$ cat config.mk
export PLATFORM = ihp-sg13g2
export DESIGN_NAME = calc1_req_port
export DESIGN_NICKNAME = d
export VERILOG_FILES = /design/src/rtl/calc1_req_port.sv
export SDC_FILE = /design/constraint.sdc
export NUM_CORES = 1
export LEC_CHECK = 0
export ABC_AREA = 0
export BUFFER_PORTS_ARGS = -buffer_cell sg13g2_buf_4
export CAP_MARGIN = 0
export CORE_MARGIN = 22
export CORE_UTILIZATION = 50
export CTS_BUF_LIST = sg13g2_buf_8 sg13g2_buf_16
export DETAILED_ROUTE_END_ITERATION = 7
export PLACE_DENSITY = 0.87
export RECOVER_POWER = 100
export SLEW_MARGIN = 20
export SYNTH_ARGS = -nofsm -noshare
export SYNTH_HDL_FRONTEND = slang
export SYNTH_SLANG_ARGS = --single-unit
$ cat constraint.sdc
create_clock -name c_clk -period 2.5 [get_ports c_clk]
set_input_delay 0.375 -clock c_clk [delete_from_list [all_inputs] [get_ports c_clk]]
set_output_delay 0.375 -clock c_clk [all_outputs]
set_load 0.05 [all_outputs]
$ cat src/rtl/calc1_req_port.sv
// Host-side initiator for one calc1 requester port: serialises a (cmd, op1, op2)
// request over two cycles, waits for the response with a timeout, and holds the completion.
module calc1_req_port #(
  parameter int TIMEOUT_CYCLES = 64
) (
  input  logic        c_clk,
  input  logic        reset,
  input  logic        host_vld,
  output logic        host_rdy,
  input  logic [3:0]  host_cmd,
  input  logic [31:0] host_op1,
  input  logic [31:0] host_op2,
  output logic        rsp_vld,
  input  logic        rsp_rdy,
  output logic [1:0]  rsp_code,
  output logic [31:0] rsp_data,
  output logic        rsp_timeout,
  output logic [3:0]  req_cmd,
  output logic [31:0] req_data,
  input  logic [1:0]  calc_resp,
  input  logic [31:0] calc_data,
  output logic        stray_resp
);

  localparam logic [2:0] S_IDLE  = 3'd0;
  localparam logic [2:0] S_SEND1 = 3'd1;
  localparam logic [2:0] S_SEND2 = 3'd2;
  localparam logic [2:0] S_WAIT  = 3'd3;
  localparam logic [2:0] S_HOLD  = 3'd4;
  localparam logic [15:0] TMO    = 16'(TIMEOUT_CYCLES);

  logic [2:0]  state_q, state_d;
  logic [15:0] cnt_q, cnt_d;
  logic [31:0] op2_q, op2_d;
  logic        host_rdy_q, host_rdy_d;
  logic        rsp_vld_q, rsp_vld_d;
  logic [1:0]  rsp_code_q, rsp_code_d;
  logic [31:0] rsp_data_q, rsp_data_d;
  logic        rsp_timeout_q, rsp_timeout_d;
  logic [3:0]  req_cmd_q, req_cmd_d;
  logic [31:0] req_data_q, req_data_d;
  logic        stray_q, stray_d;

  // Outputs are computed for the state being entered, so every port comes straight from a flop.
  always_comb begin
    state_d       = state_q;
    cnt_d         = cnt_q;
    op2_d         = op2_q;
    host_rdy_d    = 1'b0;
    rsp_vld_d     = rsp_vld_q;
    rsp_code_d    = rsp_code_q;
    rsp_data_d    = rsp_data_q;
    rsp_timeout_d = rsp_timeout_q;
    req_cmd_d     = 4'd0;
    req_data_d    = 32'd0;
    stray_d       = (state_q != S_WAIT) && (calc_resp != 2'b00);
    case (state_q)
      S_IDLE: begin
        host_rdy_d = 1'b1;
        if (host_vld) begin
          op2_d      = host_op2;
          host_rdy_d = 1'b0;
          if (host_cmd != 4'd0) begin
            state_d    = S_SEND1;
            req_cmd_d  = host_cmd;
            req_data_d = host_op1;
          end else begin
            state_d       = S_HOLD;
            rsp_vld_d     = 1'b1;
            rsp_code_d    = 2'b10;
            rsp_data_d    = 32'd0;
            rsp_timeout_d = 1'b0;
          end
        end
      end
      S_SEND1: begin
        state_d    = S_SEND2;
        req_data_d = op2_q;
        cnt_d      = 16'd0;
      end
      S_SEND2: begin
        state_d = S_WAIT;
        cnt_d   = cnt_q + 16'd1;
      end
      S_WAIT: begin
        // A response on the final counted cycle takes priority over the timeout.
        if (calc_resp != 2'b00) begin
          state_d       = S_HOLD;
          rsp_vld_d     = 1'b1;
          rsp_code_d    = calc_resp;
          rsp_data_d    = (calc_resp == 2'b01) ? calc_data : 32'd0;
          rsp_timeout_d = 1'b0;
        end else if (cnt_q == TMO) begin
          state_d       = S_HOLD;
          rsp_vld_d     = 1'b1;
          rsp_code_d    = 2'b00;
          rsp_data_d    = 32'd0;
          rsp_timeout_d = 1'b1;
        end else begin
          cnt_d = cnt_q + 16'd1;
        end
      end
      S_HOLD: begin
        if (rsp_rdy) begin
          state_d       = S_IDLE;
          host_rdy_d    = 1'b1;
          rsp_vld_d     = 1'b0;
          rsp_code_d    = 2'b00;
          rsp_data_d    = 32'd0;
          rsp_timeout_d = 1'b0;
        end
      end
      default: begin
        state_d    = S_IDLE;
        host_rdy_d = 1'b1;
      end
    endcase
  end

  always_ff @(posedge c_clk) begin
    if (reset) begin
      state_q       <= S_IDLE;
      cnt_q         <= 16'd0;
      host_rdy_q    <= 1'b1;
      rsp_vld_q     <= 1'b0;
      rsp_code_q    <= 2'b00;
      rsp_data_q    <= 32'd0;
      rsp_timeout_q <= 1'b0;
      req_cmd_q     <= 4'd0;
      req_data_q    <= 32'd0;
      stray_q       <= 1'b0;
    end else begin
      state_q       <= state_d;
      cnt_q         <= cnt_d;
      host_rdy_q    <= host_rdy_d;
      rsp_vld_q     <= rsp_vld_d;
      rsp_code_q    <= rsp_code_d;
      rsp_data_q    <= rsp_data_d;
      rsp_timeout_q <= rsp_timeout_d;
      req_cmd_q     <= req_cmd_d;
      req_data_q    <= req_data_d;
      stray_q       <= stray_d;
    end
  end

  // Operand holding register carries no control meaning, so it is left out of reset.
  always_ff @(posedge c_clk) begin
    op2_q <= op2_d;
  end

  assign host_rdy    = host_rdy_q;
  assign rsp_vld     = rsp_vld_q;
  assign rsp_code    = rsp_code_q;
  assign rsp_data    = rsp_data_q;
  assign rsp_timeout = rsp_timeout_q;
  assign req_cmd     = req_cmd_q;
  assign req_data    = req_data_q;
  assign stray_resp  = stray_q;

endmodule

== Word-level counts from Yosys, hierarchy flattened ==
Index checks and enable logic that the tools add are counted.
W data, S select, Z words.
Cells by class
  $add $sub $neg: 1
  equal/unequal tests: 13
  multiplexer cells: 38
  bitwise gates (word level): 3
  reductions and logical operators: 12
Operator list (count)
  $mux W32: 8
  $pmux W32 S3: 1
  $pmux W32 S2: 1
  $pmux W16 S3: 1
  $mux W16: 2
  $add A16 B1 Y16 const B: 1
  $eq A16 B7 Y1 const B: 1
  $mux W3: 5
  $pmux W3 S5: 1
  $mux W1: 10
  $mux W2: 5
  $ne A2 B2 Y1 const B: 5
  $pmux W1 S3: 3
  $eq A3 B2 Y1 const B: 2
  $pmux W2 S3: 1
  $reduce_and A3 Y1: 2
  $reduce_bool A3 Y1: 2
  $reduce_and A5 Y1: 1
  $reduce_bool A4 Y1: 1
  $reduce_or A4 Y1: 1
  $eq A3 B1 Y1 const B: 1
  $eq A3 B3 Y1 const B: 1
  $logic_not A3 Y1: 1
  $ne A3 B2 Y1 const B: 1
  other kinds (7): 9
Word-level totals
  bits in registers: 125
  bits of input ports: 106
  output and inout bits: 74
  logic and storage cells: 78

== Logic depth before layout (Yosys ltp) ==
Gate-level depths: netlist of the first run.
  depth in word-level cells: 4
  gate-level depth with buffers: 8
  gate-level depth less buffers: 5

== Least setup slack after synthesis of the first run ==
No wires, ideal clock.
  kind: input to register
  start: in calc_resp[0]
  end: reg rsp_data_q[10], in the netlist rsp_data[10]
  library setup time: 0.118 ns
  data arrival time: 1.183 ns
  data required time: 2.382 ns
  path slack: 1.198 ns
  stages: 7
  buffers on the path: 2
  path through: or2_1 > buf_1 > nor2_2 > o21ai_1 > a21oi_2 > buf_8 > a21o_1
Between the ends
  word-level cells in the longest chain between the ends: 4
  elaborated cells on any way between the ends: 7
  those cells by class: 2 x eq/ne; 3 x mux; 2 x reduce/logical
RTL lines
  from (decl): RTL line 20  | input logic [1:0] calc_resp,
  $eq A2 B1 Y1: RTL line 91  | rsp_data_d = (calc_resp == 2'b01) ? calc_data : 32'd0;
  $mux W32: RTL line 91
  $mux W32: RTL line 87  | if (calc_resp != 2'b00) begin
  $pmux W32 S3: RTL line 57  | case (state_q)
  to (signal assigned): RTL line 138  | rsp_data_q <= rsp_data_d;
  to (decl): RTL line 38  | logic [31:0] rsp_data_q, rsp_data_d;
Parallel ways exist; a longest one is shown, timed or not.
A chain may end at the register's enable or synchronous reset.

== Worst setup path after layout of the first run ==
  start: reg state_q[1]
  end: reg rsp_data_q[17], in the netlist rsp_data[17]
Between the ends
  word-level cells in the longest chain between the ends: 3
  elaborated cells on any way between the ends: 10
  those cells by class: 6 x eq/ne; 1 x mux; 3 x reduce/logical
RTL lines
  from (decl): RTL line 32  | logic [2:0] state_q, state_d;
  from (signal assigned): RTL line 133  | state_q <= state_d;
  $eq A3 B2 Y1, or another cell as far along: RTL line 57
  $ne A3 B3 Y1 (no line), or another cell as far along
  $reduce_and A5 Y1 (no line)
Parallel ways exist; a longest one is shown, timed or not.

==> impl_results.md, run 1 <==
- CTS max path bufs: 3
- Pre-CTS setup slack: 0.650 ns
- TritonRoute pass-1 iters: 5
- CP dominant cell by count: buf_1
- Synth cell types: 34
- Critical path class: flip-flop to flip-flop
- Per-cell routed wire length: 30.2 um
- Routed length on Metal2: 14500 um
- Synth Instances: 456
- Routed vias: 4529
- PwrDens: 446 nW/um^2
- Worst Path Max Fanout: 8
- Setup TNS Final: 0 ns
- Ys Warns: 1
- Vias/cell: 5.58
- PnR worst setup slack: 0.575 ns
- Max Cap Viol: 0
- Worst path max stage delay: 0.35 ns
- Hold Crit Class: primary input to flip-flop
- Top cell type's share of synthesized area: 0.631
- Die X: 183 um
- Register area share after synthesis: 0.631
- CTS Root Cell: buf_8
- Diodes inserted: 0
- Final HPWL DP: 18100 um
- Reg2reg setup slack: 0.57 ns
- Global-route wire length before repair: 36100 um
- Worst IR drop on VDD: 16.7 mV
- Cts bufs inserted: 49
- Final max-slew violation count: 0
- FMAX: 519 MHz
- # Post-CTS Setup Buffers: 0
- CTS tree: done
- Final core area utilization: 0.742
- Largest net degree at the start of global routing: 17
- CTS resizes: 0
- Die Ht: 183 um
- Total track usage: 0.0985
- Clk slew on worst S/H paths: 0.02 ns
- Clock Sinks: 125
- Synth area leader: dfrbpq_1
- N_taps: 0
- Pwr Total: 0.00627 W
- Worst rel slew slack: 0.852
- Buf/Inv on CP: 2
- Seq cells post-synth: 125
- Skew-Pair Late Insertion Delay: 0.37 ns
- Total Nets Final: 916
- Footprint of the multi-input gates: 3200 sq um
- Post-route clock period utilization: 0.770
- GPL Wtd Cong: 0.575
- CP delay by family, top: compound AO/OA/AOI/OAI gates
- H-tree levels: 5
- Startpoint types: flip-flop
- I/O Pins: 180
- Synthesis-to-layout area growth: 44.8%
- Leak pwr: 432 nW
- Grt ovf: 0
- CP arrival: 2.17 ns
- Mean Syn Cell Area: 21.3 sq um
- Final setup fails: 0
- Die area: 33600 sq um
- Tightest Pin Transition: 0.371 ns
- Failing checks: fanout limit
- Post-DRT Antenna Nets: 0
- Drt total wl: 24500 um
- Sequential cell area: 6120 sq um
- Share of cells above drive strength 1: 0.194
- Required time of the critical path: 2.75 ns
- Status: finished, violations left
- Synth Cell Area: 9710 sq um
- Cell chain of the critical path: nand3b_1, nor2_1, o21ai_1, a21oi_1, buf_1, buf_1, a21o_1
- Final hold vios: 0
- Fin crit period: 1.93 ns
- # fillers: 747
- Max-fanout violation count: 1
- Top FF cell, synth: dfrbpq_1
- Metal4 WL post-DR: 982 um
- Vias in the first global route: 4586
- RSZ-0062 raised after global routing: false
- Metal3 WL: 8970 um
- DRC Markers: 0
- Skew final: 0.0132 ns
- Initial antenna violation count: 0
- Core area: 18900 sq um
- Port buffer count: 179
- CP Capture Type: flip-flop
- Top post-synthesis cells by area: dfrbpq_1, mux2_1, nor2_1
- Initial core utilization: 0.513
- Row cnt: 36
- CP max-delay cell: nor2_1
- CTS Hold Bufs: 0
- Initial detailed-routing violation count: 331
## registers in the layout (all words and copies together) (netlist names)
register / cells
op2_q: 32
req_data: 32
rsp_data: 32
cnt_q: 16
req_cmd: 4
state_q: 3
rsp_code: 2
host_rdy: 1
rsp_timeout: 1
rsp_vld: 1
stray_resp: 1
## cells in the mapped netlist (8+ instances only)
library cell and number:
a21oi_1 11, xor2_1 10, and2_1 43, nand2_1 8, nor2_1 58, o21ai_1 17
mux2_1 33, a22oi_1 34, nand4_1 9, a21o_1 33, buf_1 18, dfrbpq_1 125
## area by class of cell
| cell class | instances | area share |
|---|---|---|
| inverters | 6 | 0.00232 |
| repair buffers | 209 | 0.162 |
| flip-flops and latches | 125 | 0.436 |
| clock inverters | 3 | 0.00116 |
| tie cells | 125 | 0.0645 |
| multi-input cells | 294 | 0.227 |
| clock buffers | 49 | 0.107 |
## cells by family (layout without fill, tap and decap cells)
kind of cell | count (synthesis) | count (layout) | synth area share
AND/OR/NAND/NOR | 151 | 151 | 0.139
flip-flops | 125 | 125 | 0.631
AO/OA/AOI/OAI | 97 | 97 | 0.110
buffers and inverters | 36 | 267 | 0.0383
multiplexers | 33 | 33 | 0.0617
XOR/XNOR | 13 | 13 | 0.0194
other | 1 | 125 | 0.000748
## per-stage QoR
step                      hold slack, ns  instances  area, sq um
after floorplan                    0.296        580        10600
after global placement             0.283        759        13100
after detailed placement           0.280        759        13100
after CTS                          0.156        811        14600
after global routing               0.133        811        14100
final                              0.168        811        14100
## path summary, 6_finish.rpt
check | from | cells after the start | end
worst min-delay path | host_cmd[2] | 2 | req_cmd[2]
worst max-delay path | state_q[1] | 7 | rsp_data[17]
worst max register to register | state_q[1] | 7 | rsp_data[17]
worst min register to register | rsp_timeout | 2 | rsp_timeout
## routing by layer
layer / GRT usage / part of all wire
Metal5: 0 / 0
Metal4: 0.00470 / 0.040
Metal3: 0.127 / 0.37
Metal2: 0.282 / 0.59
## cell usage in the layout (no fill, tap or decap)
cell type  count
a21o_1        33
a21oi_1       12
a221oi_1       1
a22oi_1       34
and2_1        43
and3_1         3
and4_1         1
buf_1        104
buf_16        16
buf_4        105
buf_8         33
dfrbpq_1     125
inv_1          9
mux2_1        33
nand2_1        8
nand2b_1       1
nand3_1        4
nand3b_1       1
nand4_1        9
nor2_1        59
nor2b_1        5
nor3_1         1
nor3_2         1
nor4_1         4
nor4_2         2
o21ai_1       17
or2_1          4
or3_1          5
tiehi        125
xnor2_1        3
xor2_1        10
## power breakdown
| group | switching [W] | internal (W) | total [W] |
|---|---|---|---|
| Sequential | 0.0000759 | 0.00298 | 0.00305 |
| Combinational | 0.000320 | 0.000244 | 0.000563 |
| Clock | 0.000758 | 0.00190 | 0.00265 |
| Total | 0.00115 | 0.00512 | 0.00627 |
Note: power is estimated with default switching activity, not from simulation.
==> run 2, diff against run 1 <==
Clock period 2.5 ns to 1.9 ns, I/O delays scaled along.
==> impl_results.md, run 2 (synthesized netlist as in run 1, its figures left out) <==
- Cell chain of the critical path: nand3b_1, nor2_2, o21ai_1, a21oi_2, buf_1, buf_1, a21o_1
- Routed vias: 4404 (-2.8%)
- Startpoint types: flip-flop
- Post-route cell area: 14100 sq um (+0.17%)
- Final core area utilization: 0.743 (+0.00125)
- R2R Path End: rsp_data[18]
- FMAX: 620 MHz (+19%)
- Status: finished, violations left
- Die X: 183 um (unchanged)
- Total track usage: 0.0931 (-0.00547)
- Pwr Total: 0.00822 W (+31%)
- PwrDens: 584 nW/um^2 (+31%)
- Largest net degree at the start of global routing: 17 (unchanged)
- Worst path max stage delay: 0.23 ns (-0.12 ns)
- CP delay by family, top: compound AO/OA/AOI/OAI gates
- CP dominant cell by count: buf_1
- Routed length on Metal2: 13900 um (-4.7%)
- Worst Reg-to-Reg Cells: 7 (unchanged)
- CTS resizes: 0 (unchanged)
- CP max-delay cell: nor2_2
- P_int: 0.00673 W (+32%)
- # Post-CTS Setup Buffers: 0 (unchanged)
- Required time of the critical path: 2.14 ns (-0.61 ns)
- Skew final: 0.00614 ns (-0.00705 ns)
- Final HPWL DP: 17800 um (-2.0%)
- Worst IR drop on VDD: 8.14 mV (-51%)
- Final max-slew violation count: 0 (unchanged)
- Row cnt: 36 (unchanged)
- Final Non-Filler Cells: 813 (+0.25%)
- H-tree levels: 5 (unchanged)
- Diodes inserted: 0 (unchanged)
- Fin crit period: 1.61 ns (-0.312 ns)
- Initial detailed-routing violation count: 225 (-32%)
- Tightest Pin Transition: 0.333 ns (-0.0379 ns)
- Grt ovf: 0 (unchanged)
- Metal3 WL: 8440 um (-6.0%)
- Max Cap Viol: 0 (unchanged)
- I/O Pins: 180 (unchanged)
- Placed insts: 761 (+0.26%)
- Hold Crit Class: primary input to flip-flop
- Worst rel slew slack: 0.867 (+0.0151)
- Leak pwr: 427 nW (-1.1%)
- Post-DRT Antenna Nets: 0 (unchanged)
- Critical path class: flip-flop to flip-flop
- Worst Path Max Fanout: 8 (unchanged)
- Initial antenna violation count: 0 (unchanged)
- NetSw: 0.00149 W (+29%)
- Clk slew on worst S/H paths: 0.02 ns (about the same)
- Clock share of power: 0.422 (about the same)
- CTS max path bufs: 3 (unchanged)
- GPL Wtd Cong: 0.561 (-2.6%)
- Min-Delay Path Depth: 2 (unchanged)
- Port buffer count: 179 (unchanged)
- Vias in the first global route: 4590 (+0.087%)
- CTS Root Cell: buf_8
- Placed Area: 13100 sq um (+0.12%)
- Metal4 WL post-DR: 542 um (-45%)
- Die Ht: 183 um (unchanged)
- Share of cells above drive strength 1: 0.196 (+0.00198)
- CP arrival: 1.86 ns (-0.31 ns)
- Vias/cell: 5.42 (-3.0%)
- Worst R2R Start: state_q[2]
- Clock Sinks: 125 (unchanged)
- Drt total wl: 22800 um (-6.7%)
- CTS tree: done
- Synthesis-to-layout area growth: 45.1%
- Hold EP: req_cmd[2]
- DRC Markers: 0 (unchanged)
- Logic gate share of total power: 0.090 (about the same)
- Seq pwr share: 0.488 (about the same)
- Final hold vios: 0 (unchanged)
- Core area: 18900 sq um (unchanged)
- RSZ-0062 raised after global routing: false
- Total Nets Final: 918 (+0.22%)
- Highest-count cells in the layout ignoring fill and taps: dfrbpq_1, tiehi, buf_1
- Final setup fails: 0 (unchanged)
- Setup TNS Final: 0 ns (unchanged)
- Max-fanout violation count: 1 (unchanged)
- Die area: 33600 sq um (unchanged)
- Reg2reg setup slack: 0.29 ns (-0.29 ns)
- Failing checks: fanout limit
- Skew-Pair Late Insertion Delay: 0.37 ns (about the same)
- Global-route wire length before repair: 34600 um (-4.3%)
- Sw frac: 0.181 (-0.00323)
- Initial core utilization: 0.513 (unchanged)
- Per-cell routed wire length: 28.1 um (-7.0%)
- N_taps: 0 (unchanged)
- Buf/Inv on CP: 2 (unchanged)
- Cts bufs inserted: 49 (unchanged)
- Worst hold path startpoint: host_cmd[2]
- TritonRoute pass-1 iters: 4 (-1)
- Post-route clock period utilization: 0.849 (+0.0788)
- CP Capture Type: flip-flop
- CTS Hold Bufs: 0 (unchanged)
==> run 2: cell types whose count changed in the layout (fill, tap and decap cells not counted), sizes merged <==
cell	previous run	this run
buf	258	260
==> run 2: worst max-delay path by stage <==
stage	start	end	cells past startpoint	slack, ns
6_report	state_q[2]	rsp_data[18]	7	0.29
5_1_grt	state_q[1]	rsp_data[24]	8	0.14
4_1_cts	state_q[2]	rsp_data[20]	7	0.28
3_5_place_dp	calc_resp[1]	rsp_data[8]	8	0.33
3_3_place_gp	calc_resp[1]	rsp_data[20]	8	0.34
2_1_floorplan	calc_resp[0]	rsp_data[10]	7	0.69
==> run 2: power by group through the flow <==
stage	Sequential [W]	Combinational [W]	Clock [W]
finish	0.00401	0.000740	0.00347
global route	0.00403	0.000797	0.00363
CTS	0.00402	0.000785	0.00350
detailed placement	0.00404	0.000774	0
global placement	0.00403	0.000755	0
floorplan	0.00413	0.000373	0
==> run 2: final cells by class <==
cell class,instances,area [sq um]
flip-flops and latches,125,6120
fillers,763,4860
multi-input cells,294,3210
repair buffers,211,2290
clock buffers,49,1500
tie cells,125,907
inverters,6,32.7
clock inverters,3,16.3
==> run 2: metal layers <==
layer	GRT usage	vias up	part of all wire
Metal2	0.268	2017	0.61
Metal3	0.122	104	0.37
Metal5	0	-	0
Metal1	-	2283	-
Metal4	0	0	0.024
==> run 2: per-stage QoR <==
step / setup slack (ns) / hold slack [ns]
3_3_place_gp: 0.344 / 0.299
3_5_place_dp: 0.326 / 0.304
5_1_grt: 0.143 / 0.0572
4_1_cts: 0.283 / 0.0618
6_report: 0.287 / 0.0801
2_1_floorplan: 0.688 / 0.296
==> run 3, diff against run 2 <==
Clock period 1.9 ns to 1.49 ns, I/O delays scaled along.
==> impl_results.md, run 3 (synthesized netlist as in run 1, its figures left out) <==
- Status: finished, violations left
- Failing checks: fanout limit
- R2R Path End: rsp_data[18]
- Required time of the critical path: 1.73 ns (-0.41 ns)
- Worst hold path startpoint: host_cmd[1]
- Clock share of power: 0.422 (about the same)
- Per-cell routed wire length: 29.8 um (+6.2%)
- Share of cells above drive strength 1: 0.202 (+0.00661)
- Die area: 33600 sq um (unchanged)
- Min-Delay Path Depth: 2 (unchanged)
- Skew-Pair Late Insertion Delay: 0.36 ns (about the same)
- Critical path class: flip-flop to flip-flop
- Cell chain of the critical path: nor4_1, nand2_1, o21ai_1, a21oi_2, buf_1, a21o_1
- Vias/cell: 5.58 (+2.9%)
- Tightest Pin Transition: 0.333 ns (-0.000106 ns)
- PwrDens: 740 nW/um^2 (+27%)
- Pwr Total: 0.0105 W (+28%)
- Final setup fails: 0 (unchanged)
- Final max-slew violation count: 0 (unchanged)
- Fin crit period: 1.44 ns (-0.178 ns)
- Worst Reg-to-Reg Cells: 6 (-1)
- TritonRoute pass-1 iters: 4 (unchanged)
- Logic gate share of total power: 0.093 (+0.003)
- Worst IR drop on VDD: 7.49 mV (-7.9%)
- Hold Crit Class: primary input to flip-flop
- I/O Pins: 180 (unchanged)
- CP arrival: 1.68 ns (-0.18 ns)
- Startpoint types: flip-flop
- Setup TNS Final: 0 ns (unchanged)
- CTS max path bufs: 3 (unchanged)
- CP Capture Type: flip-flop
- Initial core utilization: 0.513 (unchanged)
- GPL Wtd Cong: 0.576 (+2.8%)
- Worst rel slew slack: 0.867 (about the same)
- CTS tree: done
- Vias in the first global route: 4694 (+2.3%)
- Initial antenna violation count: 0 (unchanged)
- Reg2reg setup slack: 0.05 ns (-0.23 ns)
- NetSw: 0.00193 W (+30%)
- CTS Root Cell: buf_8
- Post-DRT Antenna Nets: 0 (unchanged)
- DRC Markers: 0 (unchanged)
- Total track usage: 0.0985 (+0.00544)
- Worst path max stage delay: 0.23 ns (about the same)
- Synthesis-to-layout area growth: 46.8%
- Skew final: 0.00565 ns (-0.000489 ns)
- H-tree levels: 5 (unchanged)
- Final HPWL DP: 18100 um (+1.7%)
- Drt total wl: 24700 um (+7.9%)
- Highest-count cells in the layout ignoring fill and taps: dfrbpq_1, tiehi, buf_1
- Worst Path Max Fanout: 8 (unchanged)
- N_taps: 0 (unchanged)
- Clk slew on worst S/H paths: 0.02 ns (about the same)
- Die X: 183 um (unchanged)
- Max-fanout violation count: 1 (unchanged)
- Buf/Inv on CP: 1 (-1)
- Post-route clock period utilization: 0.963 (+0.114)
- P_int: 0.00861 W (+28%)
- Cts bufs inserted: 49 (unchanged)
- Clock Sinks: 125 (unchanged)
- Total Nets Final: 931 (+1.4%)
- Global-route wire length before repair: 36400 um (+5.1%)
- Final hold vios: 0 (unchanged)
- CP delay by family, top: compound AO/OA/AOI/OAI gates
- Hold EP: req_cmd[1]
- Worst R2R Start: cnt_q[1]
- Seq pwr share: 0.485 (-0.003)
- Routed vias: 4606 (+4.6%)
- Diodes inserted: 0 (unchanged)
- Final core area utilization: 0.753 (+0.00910)
- FMAX: 697 MHz (+12%)
- Core area: 18900 sq um (unchanged)
- Leak pwr: 425 nW (-0.43%)
- Row cnt: 36 (unchanged)
- Die Ht: 183 um (unchanged)
- Max Cap Viol: 0 (unchanged)
- Port buffer count: 179 (unchanged)
- Grt ovf: 0 (unchanged)
- CP max-delay cell: nor4_1
- Largest net degree at the start of global routing: 17 (unchanged)
- Initial detailed-routing violation count: 347 (+54%)
- Sw frac: 0.183 (+0.00275)
[run 3: cell count changes in the layout (fill, tap and decap cells not counted), sizes merged]
| cell | previous run | this run |
|---|---|---|
| buf | 260 | 270 |
| dlygate4sd3 | 0 | 3 |
[run 3: worst max-delay path by stage]
stage          startpoint      endpoint  slack, ns  cells past startpoint
3_5_place_dp     cnt_q[8]  rsp_data[20]       0.09                      6
5_1_grt          cnt_q[1]  rsp_data[15]      -0.03                      6
4_1_cts          cnt_q[8]  rsp_data[15]      0.004                      6
3_3_place_gp     cnt_q[8]  rsp_data[17]       0.14                      6
6_report         cnt_q[1]  rsp_data[18]       0.05                      6
2_1_floorplan  state_q[1]  rsp_data[10]       0.29                      7
[run 3: worst register-to-register path: cells and delay by family (launching register included)]
| family | cells | stage delay (ns) |
|---|---|---|
| DFF | 1 | 0.22 |
| and+or+nand+nor | 2 | 0.38 |
| AOI/OAI and AO/OA | 3 | 0.54 |
| buffers and inverters | 1 | 0.19 |
[run 3: repair_timing]
item,4_1_cts,5_1_grt
setup buffers,0,4
resized for setup,0,2
endpoints found under the setup margin,0,52
hold endpoints to repair,0,3
hold buffers,0,3
[run 3: final cells by class]
type	instances	area, sq um
clock buffers	49	1500
clock inverters	3	16.3
fillers	724	4690
inverters	6	32.7
multi-input cells	294	3210
flip-flops and latches	125	6120
tie cells	125	907
repair buffers	224	2460
[run 3: power groups by stage]
stage	registers (W)	clock network (W)	logic (W)
after CTS	0.00513	0.00447	0.00103
after global routing	0.00514	0.00465	0.00105
after floorplan	0.00527	0	0.000476
after global placement	0.00514	0	0.000985
after detailed placement	0.00516	0	0.00101
final	0.00512	0.00445	0.000983
[run 3: routing by layer]
layer   wire length, um  share of wire  track usage
Metal2            14700           0.60        0.283
Metal3             8910           0.36        0.127
Metal4             1040          0.042      0.00309
Metal5                0              0            0
[run 3: metrics by stage]
stage / cell area (sq um) / setup WS [ns] / instances / hold WS, ns
after floorplan: 10600 / 0.286 / 580 / 0.296
after global placement: 13200 / 0.142 / 767 / 0.277
after detailed placement: 13200 / 0.0924 / 767 / 0.292
after CTS: 14700 / 0.00409 / 819 / 0.00129
after global routing: 14300 / -0.0319 / 826 / -0.000170
final: 14300 / 0.0547 / 826 / 0.0215
